===== config.mk =====
export PLATFORM = asap7
export DESIGN_NAME = pipeline_hazard_ctrl
export DESIGN_NICKNAME = d
export VERILOG_FILES = /design/src/rtl/pipeline_hazard_ctrl.sv
export SDC_FILE = /design/constraint.sdc
export NUM_CORES = 1
export LEC_CHECK = 0
export BUFFER_PORTS_ARGS = -buffer_cell BUFx2_ASAP7_75t_R
export CAP_MARGIN = 10
export CELL_PAD_IN_SITES_DETAIL_PLACEMENT = 2
export CELL_PAD_IN_SITES_GLOBAL_PLACEMENT = 2
export CORE_AREA = 1.2 1.2 7.6 7.8
export CORNER = BC
export DETAILED_ROUTE_END_ITERATION = 8
export DIE_AREA = 0 0 8.8 9
export PLACE_DENSITY = 0.88
export SLEW_MARGIN = 20
export SYNTH_ARGS = -nofsm -noshare
export SYNTH_HDL_FRONTEND = slang
export SYNTH_SLANG_ARGS = --single-unit

===== constraint.sdc =====
# times in ps, capacitances in fF
create_clock -name clk -period 245 [get_ports clk]
set_clock_uncertainty 20 [all_clocks]
set_input_delay 12.25 -clock clk [delete_from_list [all_inputs] [get_ports clk]]
set_output_delay 12.25 -clock clk [all_outputs]
set_load 1 [all_outputs]

===== src/rtl/pipeline_hazard_ctrl.sv =====
// Hazard/stall sequencer for the 5-stage pipeline: load-use and branch-in-ID RAW stalls,
// EXE operand forwarding select, and a fixed-latency MDU hold FSM. Define FORWARDING_EN for forwarding.
module pipeline_hazard_ctrl #(
  parameter int MDU_CYCLES = 4
) (
  input  logic       clk,
  input  logic       rst,
  input  logic [4:0] id_rs_addr,
  input  logic [4:0] id_rt_addr,
  input  logic       id_rs_used,
  input  logic       id_rt_used,
  input  logic       id_is_branch,
  input  logic       id_is_mdu,
  input  logic [4:0] ex_rs_addr,
  input  logic [4:0] ex_rt_addr,
  input  logic [4:0] ex_wr_addr,
  input  logic       ex_regwe,
  input  logic       ex_is_load,
  input  logic [4:0] mem_wr_addr,
  input  logic       mem_regwe,
  input  logic       mem_is_load,
  input  logic [4:0] wb_wr_addr,
  input  logic       wb_regwe,
  output logic       pc_stall,
  output logic       if_id_stall,
  output logic       id_exe_pause,
  output logic [1:0] fwd_a_sel,
  output logic [1:0] fwd_b_sel,
  output logic       mdu_busy
);

  localparam logic [1:0] ST_IDLE  = 2'd0;
  localparam logic [1:0] ST_BUSY  = 2'd1;
  localparam logic [3:0] CNT_INIT = 4'(MDU_CYCLES - 1);

  logic [1:0] state_q, state_d;
  logic [3:0] cnt_q, cnt_d;
  logic       mdu_stall;
  logic       data_haz;
  logic       stall;
  logic [1:0] fwd_a, fwd_b;

  // Register $0 is hard-wired to zero, so it can never carry a dependency.
  function automatic logic src_hit(input logic [4:0] dst, input logic [4:0] src, input logic used);
    return used && (src != 5'd0) && (src == dst);
  endfunction

  logic ex_hit, mem_hit;
  assign ex_hit  = src_hit(ex_wr_addr,  id_rs_addr, id_rs_used) |
                   src_hit(ex_wr_addr,  id_rt_addr, id_rt_used);
  assign mem_hit = src_hit(mem_wr_addr, id_rs_addr, id_rs_used) |
                   src_hit(mem_wr_addr, id_rt_addr, id_rt_used);

`ifdef FORWARDING_EN
  logic load_use, br_haz;
  assign load_use = ex_is_load & ex_regwe & ex_hit;
  // A branch compares in ID, so it cannot take an EXE result and needs load data only after MEM.
  assign br_haz   = id_is_branch & ((ex_regwe & ex_hit) | (mem_is_load & mem_regwe & mem_hit));
  assign data_haz = load_use | br_haz;

  function automatic logic [1:0] fwd_pick(input logic [4:0] src, input logic [4:0] m_addr,
                                          input logic m_we, input logic [4:0] w_addr,
                                          input logic w_we);
    if (src == 5'd0)                return 2'd0;
    else if (m_we && m_addr == src) return 2'd1;
    else if (w_we && w_addr == src) return 2'd2;
    else                            return 2'd0;
  endfunction

  assign fwd_a = fwd_pick(ex_rs_addr, mem_wr_addr, mem_regwe, wb_wr_addr, wb_regwe);
  assign fwd_b = fwd_pick(ex_rt_addr, mem_wr_addr, mem_regwe, wb_wr_addr, wb_regwe);
`else
  // Without bypass paths every in-flight producer must retire to the regfile; WB writes in the
  // first half-cycle, so only EXE and MEM producers block.
  assign data_haz = (ex_regwe & ex_hit) | (mem_regwe & mem_hit);
  assign fwd_a    = 2'd0;
  assign fwd_b    = 2'd0;

  logic unused_inputs;
  assign unused_inputs = ^{id_is_branch, ex_is_load, mem_is_load, ex_rs_addr, ex_rt_addr,
                           wb_wr_addr, wb_regwe};
`endif

  always_comb begin
    // NOTE: every always_comb output gets a default first so no path leaves it unassigned (no latch).
    state_d   = state_q;
    cnt_d     = cnt_q;
    mdu_stall = 1'b0;
    case (state_q)
      ST_IDLE: begin
        if (id_is_mdu && !data_haz) begin
          mdu_stall = 1'b1;
          if (MDU_CYCLES > 1) begin
            state_d = ST_BUSY;
            cnt_d   = CNT_INIT;
          end
        end
      end
      ST_BUSY: begin
        if (cnt_q != 4'd0) begin
          mdu_stall = 1'b1;
          cnt_d     = cnt_q - 4'd1;
        end else begin
          state_d = ST_IDLE;
        end
      end
      default: begin
        state_d = ST_IDLE;
        cnt_d   = 4'd0;
      end
    endcase
  end

  always_ff @(posedge clk) begin
    // NOTE: sequential state uses non-blocking assignments so all flops update from pre-edge values.
    if (!rst) begin
      state_q <= ST_IDLE;
      cnt_q   <= 4'd0;
    end else begin
      state_q <= state_d;
      cnt_q   <= cnt_d;
    end
  end

  assign stall = data_haz | mdu_stall;

  // Reset holds fetch free-running while ID/EXE is flushed with bubbles.
  assign pc_stall     = rst & stall;
  assign if_id_stall  = rst & stall;
  assign id_exe_pause = ~rst | stall;
  assign fwd_a_sel    = rst ? fwd_a : 2'd0;
  assign fwd_b_sel    = rst ? fwd_b : 2'd0;
  // The cnt==0 BUSY cycle is the issue cycle, so it is not reported as busy.
  assign mdu_busy     = rst & (state_q == ST_BUSY) & (cnt_q != 4'd0);

endmodule


==> results.cfg, run 1 <==
[outcome]
status = completed

[worst_setup_path]
r2r_setup_slack_ps = 63
crit_required_ps = 213
crit_path_start_kind = register
r2r_cells = 6
rr_startpoint = cnt_q[0]$_SDFFE_PN0P_
critical_path.top_delay_family = simple AND/OR/NAND/NOR gates
critical_path_class = register to primary output
cp_max_fo = 6
crit_slowest_cell = DFFHQNx1
r2r-end = cnt_q[1]$_SDFFE_PN0P_
end_kind = primary output
path_buf_inv = 1
cpPeakStageDelay_ps = 55
path_cells = AND3x1 -> AOI21x1 -> OR2x2 -> OR3x1 -> BUFx2
cp.arrival_ps = 175
critPathLaunch = cnt_q[0]$_SDFFE_PN0P_

[clock_tree]
cts_made_buffers = 3
cts-root-buf = BUFx2
cts_tree = built
cts_num_sinks = 5
clock_latency_ps = 27
cts_max_level = 1
cts.clk_slew.worst_paths_ps = 10
cts_buffer_depth = 2

[finish]
n_fill_cell = 241
drive_gt1_share_pct = 60.4
final_util_pct = 33.7
syn2layout_area_growth_pct = 41.4
nets = 158
n_antenna_cell = 0

[sta]
setup_viol = 0
holdWs_ps = 1.30
layout_setup_ws_ps = 38.0
finalCritPeriodShare_pct = 84.5
fin_crit_ps = 207
fmax_mhz = 4830
hold_viol = 0
worst_slew_pin_slew_ps = 47.3
grt_setup_unrepaired = false
drv_slew = 0
relSlewSlack_pct = 85.2
setup_tns_ps = 0

[global_route]
gr-total-overflow = 0
grt_pass1_wl_um = 444
grt_pass1_vias = 907
track_usage_pct = 4.53
grt_max_degree = 10

[placed_design]
place_ws_ps = 53.3
portBuffers = 30
dp_hpwl_um = 243
routabilityCongestion = 0.500

[run]
maxCapViolations = 0

[worst_hold_path]
whs_path_depth = 3
min_to = cnt_q[3]$_SDFFE_PN0P_
hold_path_startpoint = rst
hold_path_class = primary input to register

[synth]
yosys_register_bits = 5
syn_area_um2 = 9.36
ys_types = 24
netlist_instances = 75
synth_most_common_cell = XNOR2x2
synth.area.top_cells = XNOR2x2, DFFHQNx1, BUFx2
synthArstFlopShare_pct = 0
avgSynthCellArea_um2 = 0.125
yosysTopAreaCellShare_pct = 32.6
yosysSeqAreaShare_pct = 15.6
ys_warn_count = 1
synth_flop_cell = DFFHQNx1
synth_common_cells = XNOR2x2, BUFx2, INVx1
yosysTopAreaCell = XNOR2x2

[drt]
vias = 808
vias_per_cell = 5.15
drc_errors = 0
drt_first_pass_iters = 3
drt-initial-drc-count = 10
postRouteAntennaNets = 0
wire_per_inst_um = 1.79
routed_wl_um = 281

[pwr]
leakagePower_nw = 8.40
finalPower_uw = 143
peakVddDrop_mv = 1.47
cellPowerDensity_nw_per_um2 = 10800

[die]
fp.dieH_um = 9
coreArea_um2 = 39.2
initial_utilization_pct = 23.9
dieArea_um2 = 79.2
die_w_um = 8.80
io_pins = 54
core.rowCount = 23
## sequential cells by signal (all words and copies together), names as in the netlist
| register | count |
|---|---|
| state_q | 1 |
| cnt_q | 4 |
## area by class of cell
type | instances | area, µm² | area share (%)
inverter | 6 | 0.262 | 1.98
multi-input combinational | 56 | 7.09 | 53.5
clock buffer | 4 | 0.292 | 2.20
timing repair buffer | 36 | 2.62 | 19.8
tie | 4 | 0.175 | 1.32
tap | 46 | 1.34 | 10.1
sequential | 5 | 1.46 | 11.0
## power by group
group / switching, mW / internal (mW) / total (mW)
Clock: 0.0139 / 0.0214 / 0.0353
Combinational: 0.0259 / 0.0412 / 0.0671
Sequential: 0.00572 / 0.0352 / 0.0409
Total: 0.0455 / 0.0978 / 0.143
## cells in the final DEF, fill, tap and decap left out, types with 2 or more instances in the layout
cell type	instances
DFFHQNx1	5
AO32x1	3
OA21x2	2
AO221x1	2
INVx1	6
BUFx2	40
XNOR2x2	19
TIELOx1	4
AND3x1	4
AND5x1	4
NAND2x1	4
AO21x1	2
OAI21x1	2
AOI21x1	3
AND2x2	2
## layer usage
metal	global-route usage [%]	routed length, µm
M5	1.06	6
M2	7.45	101
M7	0	0
M4	3.26	33
M6	0	0
M3	10.2	140
## what timing repair did
item / in CTS / in global routing
setup buffers: 0 / 0
gates resized for setup: 0 / 0
endpoints found under the hold margin: 4 / 0
hold buffers: 6 / 0
## worst max-delay path by stage
stage	endpoint	slack, ps	depth (start not counted)
floorplan	pc_stall	75	6
global placement	id_exe_pause	56	7
finish	id_exe_pause	38	5
CTS	id_exe_pause	38	5
global route	id_exe_pause	30	5
detailed placement	id_exe_pause	53	7
## worst register-to-register path, stage delays in order, from the launching register on
cell and delay [ps]:
DFFHQNx1 53, AND3x1 25, AOI21x1 14, INVx1 15, AO221x1 27, OAI21x1 7
BUFx2 14
## kinds of logic after synthesis
logic type	count (synthesis)	share of synthesized area, %
xor gates and xnor gates	21	36.1
and+or+nand+nor	20	20.9
AOI/OAI and AO/OA	15	18.7
buffers and inverters	13	8.26
DFF	5	15.6
other	1	0.467
## through the flow
step / std cells / instance area (µm²)
after global routing: 157 / 13.2
after global placement: 147 / 12.5
after detailed placement: 147 / 12.5
after CTS: 157 / 13.2
after floorplan: 78 / 9.49
final: 157 / 13.2
Power figures use the tool's default switching activity.
==> run 2, diff against run 1 <==
--- a/config.mk
+++ b/config.mk
@@ -9,11 +9,11 @@
 export CAP_MARGIN = 10
 export CELL_PAD_IN_SITES_DETAIL_PLACEMENT = 2
 export CELL_PAD_IN_SITES_GLOBAL_PLACEMENT = 2
-export CORE_AREA = 1.2 1.2 7.6 7.8
+export CORE_AREA = 1.2 1.2 7.7 7.9
 export CORNER = BC
 export DETAILED_ROUTE_END_ITERATION = 8
-export DIE_AREA = 0 0 8.8 9
-export PLACE_DENSITY = 0.88
+export DIE_AREA = 0 0 8.9 9.1
+export PLACE_DENSITY = 0.86
 export SLEW_MARGIN = 20
 export SYNTH_ARGS = -nofsm -noshare
 export SYNTH_HDL_FRONTEND = slang
==> constraint.sdc (replaced) <==
# times in ps, capacitances in fF
create_clock -name clk -period 210 [get_ports clk]
set_clock_uncertainty 20 [all_clocks]
set_input_delay 10.5 -clock clk [delete_from_list [all_inputs] [get_ports clk]]
set_output_delay 10.5 -clock clk [all_outputs]
set_load 1 [all_outputs]
==> results.cfg, run 2 (synthesized netlist as in run 1, its figures left out) <==
[outcome]
status = completed

[worst_setup_path]
crit_path_start_kind = register
end_kind = primary output
critical_path.top_delay_family = simple AND/OR/NAND/NOR gates
cp.arrival_ps = 171
path_buf_inv = 1
cpPeakStageDelay_ps = 49
r2r_setup_slack_ps = 34
cp_max_fo = 5
crit_slowest_cell = DFFHQNx1
crit_required_ps = 180
critical_path_class = register to primary output
path_cells = AND3x1 -> AOI21x1 -> OR2x2 -> OR3x1 -> BUFx2

[clock_tree]
cts.clk_slew.worst_paths_ps = 10
clock_latency_ps = 27
cts_num_sinks = 5
post-cts-setup-buffers = 0
cts_buffer_depth = 2
postCtsResizedCells = 0
cts-root-buf = BUFx2
cts_tree = built
cts_max_level = 1
cts-hold-fix-buffers = 8
cts_made_buffers = 3

[drt]
postRouteAntennaNets = 0
routed_wl_um = 267
wire_per_inst_um = 1.65
vias_per_cell = 4.99
drc_errors = 0
vias = 808
drt-initial-drc-count = 14
drt_first_pass_iters = 2

[global_route]
grt_pass1_vias = 936
grt_pass1_wl_um = 442
track_usage_pct = 4.41
gr-total-overflow = 0
grt_max_degree = 10

[die]
fp.dieH_um = 9.10
initial_utilization_pct = 22.5
die_w_um = 8.90
dieArea_um2 = 81.0
coreArea_um2 = 41.6
io_pins = 54
core.rowCount = 24

[sta]
setup_viol = 0
fmax_mhz = 4960
worst_slew_pin_slew_ps = 42.6
fin_crit_ps = 202
setup_tns_ps = 0
holdWs_ps = 3.35
drv_slew = 0
grt_setup_unrepaired = false
relSlewSlack_pct = 86.7
finalCritPeriodShare_pct = 96.0
hold_viol = 0

[pwr]
leakagePower_nw = 8.61
finalPower_uw = 168
peakVddDrop_mv = 1.67
cellPowerDensity_nw_per_um2 = 12400

[finish]
largestRegisters = cnt_q (4), state_q (1)
final_cell_mix = BUFx2, XNOR2x2, INVx1
drive_gt1_share_pct = 61.4
nets = 161
largest_register_ffs = 4
n_antenna_cell = 0
final_common_cell = BUFx2
final_util_pct = 32.5
largest_register = cnt_q
syn2layout_area_growth_pct = 44.6
fin_cells = 162

[placed_design]
portBuffers = 30
routabilityCongestion = 0.494
dpl.cell_count = 150
dp_hpwl_um = 241

[run]
maxCapViolations = 0

[worst_hold_path]
hold_path_class = primary input to register
[run 2: changes by cell type in the layout (fill, tap and decap cells not counted), sizes merged]
cell,delta
BUF,+3
[run 2: where the power goes]
part	total, mW	internal [mW]	switching, mW
clock network	0.0407	0.0250	0.0157
registers	0.0455	0.0410	0.00444
logic	0.0816	0.0494	0.0322
total	0.168	0.115	0.0523
[run 2: layout make-up]
type / instances / area, µm²
fill: 250 / 28.1
multi-input combinational: 56 / 7.09
timing repair buffer: 39 / 2.86
sequential: 5 / 1.46
tap: 48 / 1.40
clock buffer: 4 / 0.292
inverter: 6 / 0.262
tie: 4 / 0.175
[run 2: worst paths after layout]
check                                      startpoint                 endpoint  cells after the start
worst max-delay path            cnt_q[1]$_SDFFE_PN0P_             id_exe_pause                      5
worst min-delay path                              rst  state_q[0]$_SDFFE_PN0P_                      4
worst max register to register  cnt_q[1]$_SDFFE_PN0P_    cnt_q[1]$_SDFFE_PN0P_                      6
worst min register to register  cnt_q[0]$_SDFFE_PN0P_    cnt_q[0]$_SDFFE_PN0P_                      3
[run 2: metal layers]
metal,vias up,GRT usage [%],routed length (µm)
M4,12,3.21,30
M3,48,9.64,131
M6,0,0,0
M5,0,1.10,6
M2,413,7.39,99
M7,-,0,0
M1,335,-,-
[run 2: stage by stage]
step | area, µm² | setup slack [ps]
3_5_place_dp | 12.7 | 22.7
3_3_place_gp | 12.7 | 23.6
6_report | 13.5 | 8.33
4_1_cts | 13.5 | 7.96
2_1_floorplan | 9.49 | 42.0
5_1_grt | 13.5 | 1.07
[run 2: worst reg2reg max path, stage by stage, from the launching register on]
cell and delay (ps):
DFFHQNx1 49, AND3x1 28, AOI21x1 12, INVx1 15
AO221x1 25, OAI21x1 9, BUFx2 14
==> run 3, diff against run 2 <==
--- a/config.mk
+++ b/config.mk
@@ -5,7 +5,7 @@
 export SDC_FILE = /design/constraint.sdc
 export NUM_CORES = 1
 export LEC_CHECK = 0
-export BUFFER_PORTS_ARGS = -buffer_cell BUFx2_ASAP7_75t_R
+export BUFFER_PORTS_ARGS = -buffer_cell BUFx4_ASAP7_75t_R
 export CAP_MARGIN = 10
 export CELL_PAD_IN_SITES_DETAIL_PLACEMENT = 2
 export CELL_PAD_IN_SITES_GLOBAL_PLACEMENT = 2
==> results.cfg, run 3 (synthesized netlist as in run 1, its figures left out) <==
[outcome]
status = completed

[sta]
hold_viol = 0
layout_setup_ws_ps = 7.98
setup_tns_ps = 0
setup_viol = 0
finalCritPeriodShare_pct = 96.2
fmax_mhz = 4950
grt_setup_unrepaired = false
fin_crit_ps = 202
drv_slew = 0
worst_slew_pin_slew_ps = 41.7
relSlewSlack_pct = 87.0

[die]
die_w_um = 8.90
initial_utilization_pct = 22.5
fp.dieH_um = 9.10
coreArea_um2 = 41.6
io_pins = 54
dieArea_um2 = 81.0
core.rowCount = 24

[pwr]
power_frac_comb_pct = 51.9
p_seq_share_pct = 25.3
switching_share_pct = 29.6
clkPwrFrac_pct = 22.9
p_sw_uw = 53.4
cellPowerDensity_nw_per_um2 = 12500
leakagePower_nw = 9.66
peakVddDrop_mv = 1.47
p_int_uw = 127

[placed_design]
dp_hpwl_um = 246
placed_area_um2 = 13.5
place_ws_ps = 14.8
routabilityCongestion = 0.497
portBuffers = 30

[drt]
wire_per_inst_um = 1.69
vias = 786
vias_per_cell = 4.88
postRouteAntennaNets = 0
drc_errors = 0
drt_first_pass_iters = 2
drt-initial-drc-count = 8
routed_wl_um = 272

[finish]
nets = 160
final_cell_mix = BUFx4, XNOR2x2, BUFx2
largest_register_ffs = 4
final_common_cell = BUFx4
drive_gt1_share_pct = 62.8
largestRegisters = cnt_q (4), state_q (1)
n_antenna_cell = 0
syn2layout_area_growth_pct = 53.7
final_area_um2 = 14.4
largest_register = cnt_q

[worst_setup_path]
crit_slowest_cell = DFFHQNx2
cp_max_fo = 5
crit_required_ps = 180
end_kind = primary output
cp.arrival_ps = 172
critical_path.top_delay_family = simple AND/OR/NAND/NOR gates
crit_path_start_kind = register
path_cells = AND3x2 -> AOI21x1 -> OR2x2 -> OR3x1 -> BUFx4
cpPeakStageDelay_ps = 47
path_buf_inv = 1
critical_path_class = register to primary output

[worst_hold_path]
hold_path_class = primary input to register

[clock_tree]
cts_tree = built
cts_max_level = 1
cts_num_sinks = 5
cts_made_buffers = 3
cts-root-buf = BUFx2
cts_buffer_depth = 2
clock_latency_ps = 27
cts.clk_slew.worst_paths_ps = 10

[run]
maxCapViolations = 0

[global_route]
grt_max_degree = 10
grt_pass1_wl_um = 446
grt_pass1_vias = 920
track_usage_pct = 4.53
gr-total-overflow = 0
## run 3: cell types whose count changed in the layout (fill, tap and decap cells not counted), sizes merged
cell  previous run  this run
BUF             43        42
## run 3: path summary, 6_finish.rpt
path	end	slack, ps	startpoint	depth (start not counted)
worst max-delay path	id_exe_pause	8	cnt_q[1]$_SDFFE_PN0P_	5
worst min-delay path	cnt_q[0]$_SDFFE_PN0P_	2	id_is_mdu	4
worst max register to register	cnt_q[2]$_SDFFE_PN0P_	49	cnt_q[1]$_SDFFE_PN0P_	5
worst min register to register	cnt_q[3]$_SDFFE_PN0P_	30	cnt_q[3]$_SDFFE_PN0P_	2
## run 3: repair_timing
action,in CTS,in global routing
endpoints found under the setup margin,0,3
setup buffers,0,2
endpoints found under the hold margin,5,0
gates resized for setup,0,2
hold buffers,5,0
## run 3: power groups by stage
| stage | sequential [mW] | clock, mW | combinational (mW) |
|---|---|---|---|
| 5_1_grt | 0.0460 | 0.0441 | 0.0978 |
| 4_1_cts | 0.0456 | 0.0422 | 0.0892 |
| 3_3_place_gp | 0.0462 | 0 | 0.0851 |
| 6_report | 0.0455 | 0.0412 | 0.0934 |
| 3_5_place_dp | 0.0466 | 0 | 0.0865 |
| 2_1_floorplan | 0.0453 | 0 | 0.0566 |
## run 3: worst register-to-register path, stage delays in order (launching register included)
cell      delay (ps)
DFFHQNx2          47
AND3x2            28
AOI21x1           11
INVx1             15
AO32x1            19
AO21x1            12
## run 3: cell type report
cell class / count / area (µm²)
multi-input cells: 56 / 7.10
well taps: 48 / 1.40
flip-flops and latches: 5 / 1.47
repair buffers: 38 / 3.69
fillers: 266 / 27.3
clock buffers: 4 / 0.292
inverters: 6 / 0.262
tie cells: 4 / 0.175
## run 3: metrics by stage
stage | total power, mW | hold slack, ps | util [%] | instances
after global routing | 0.188 | 2.23 | 34.6 | 161
final | 0.180 | 1.65 | 34.6 | 161
after global placement | 0.131 | 15.5 | 32.5 | 150
after CTS | 0.177 | 1.31 | 34.1 | 159
after floorplan | 0.102 | 5.40 | - | 78
after detailed placement | 0.133 | 16.2 | 32.5 | 150
## run 3: metal layers
layer | up-vias | routed length [µm] | global-route usage (%)
M7 | - | 0 | 0
M6 | 0 | 0 | 0
M5 | 0 | 11 | 1.70
M4 | 12 | 28 | 2.50
M3 | 46 | 132 | 10.0
M2 | 395 | 100 | 7.67
M1 | 333 | - | -
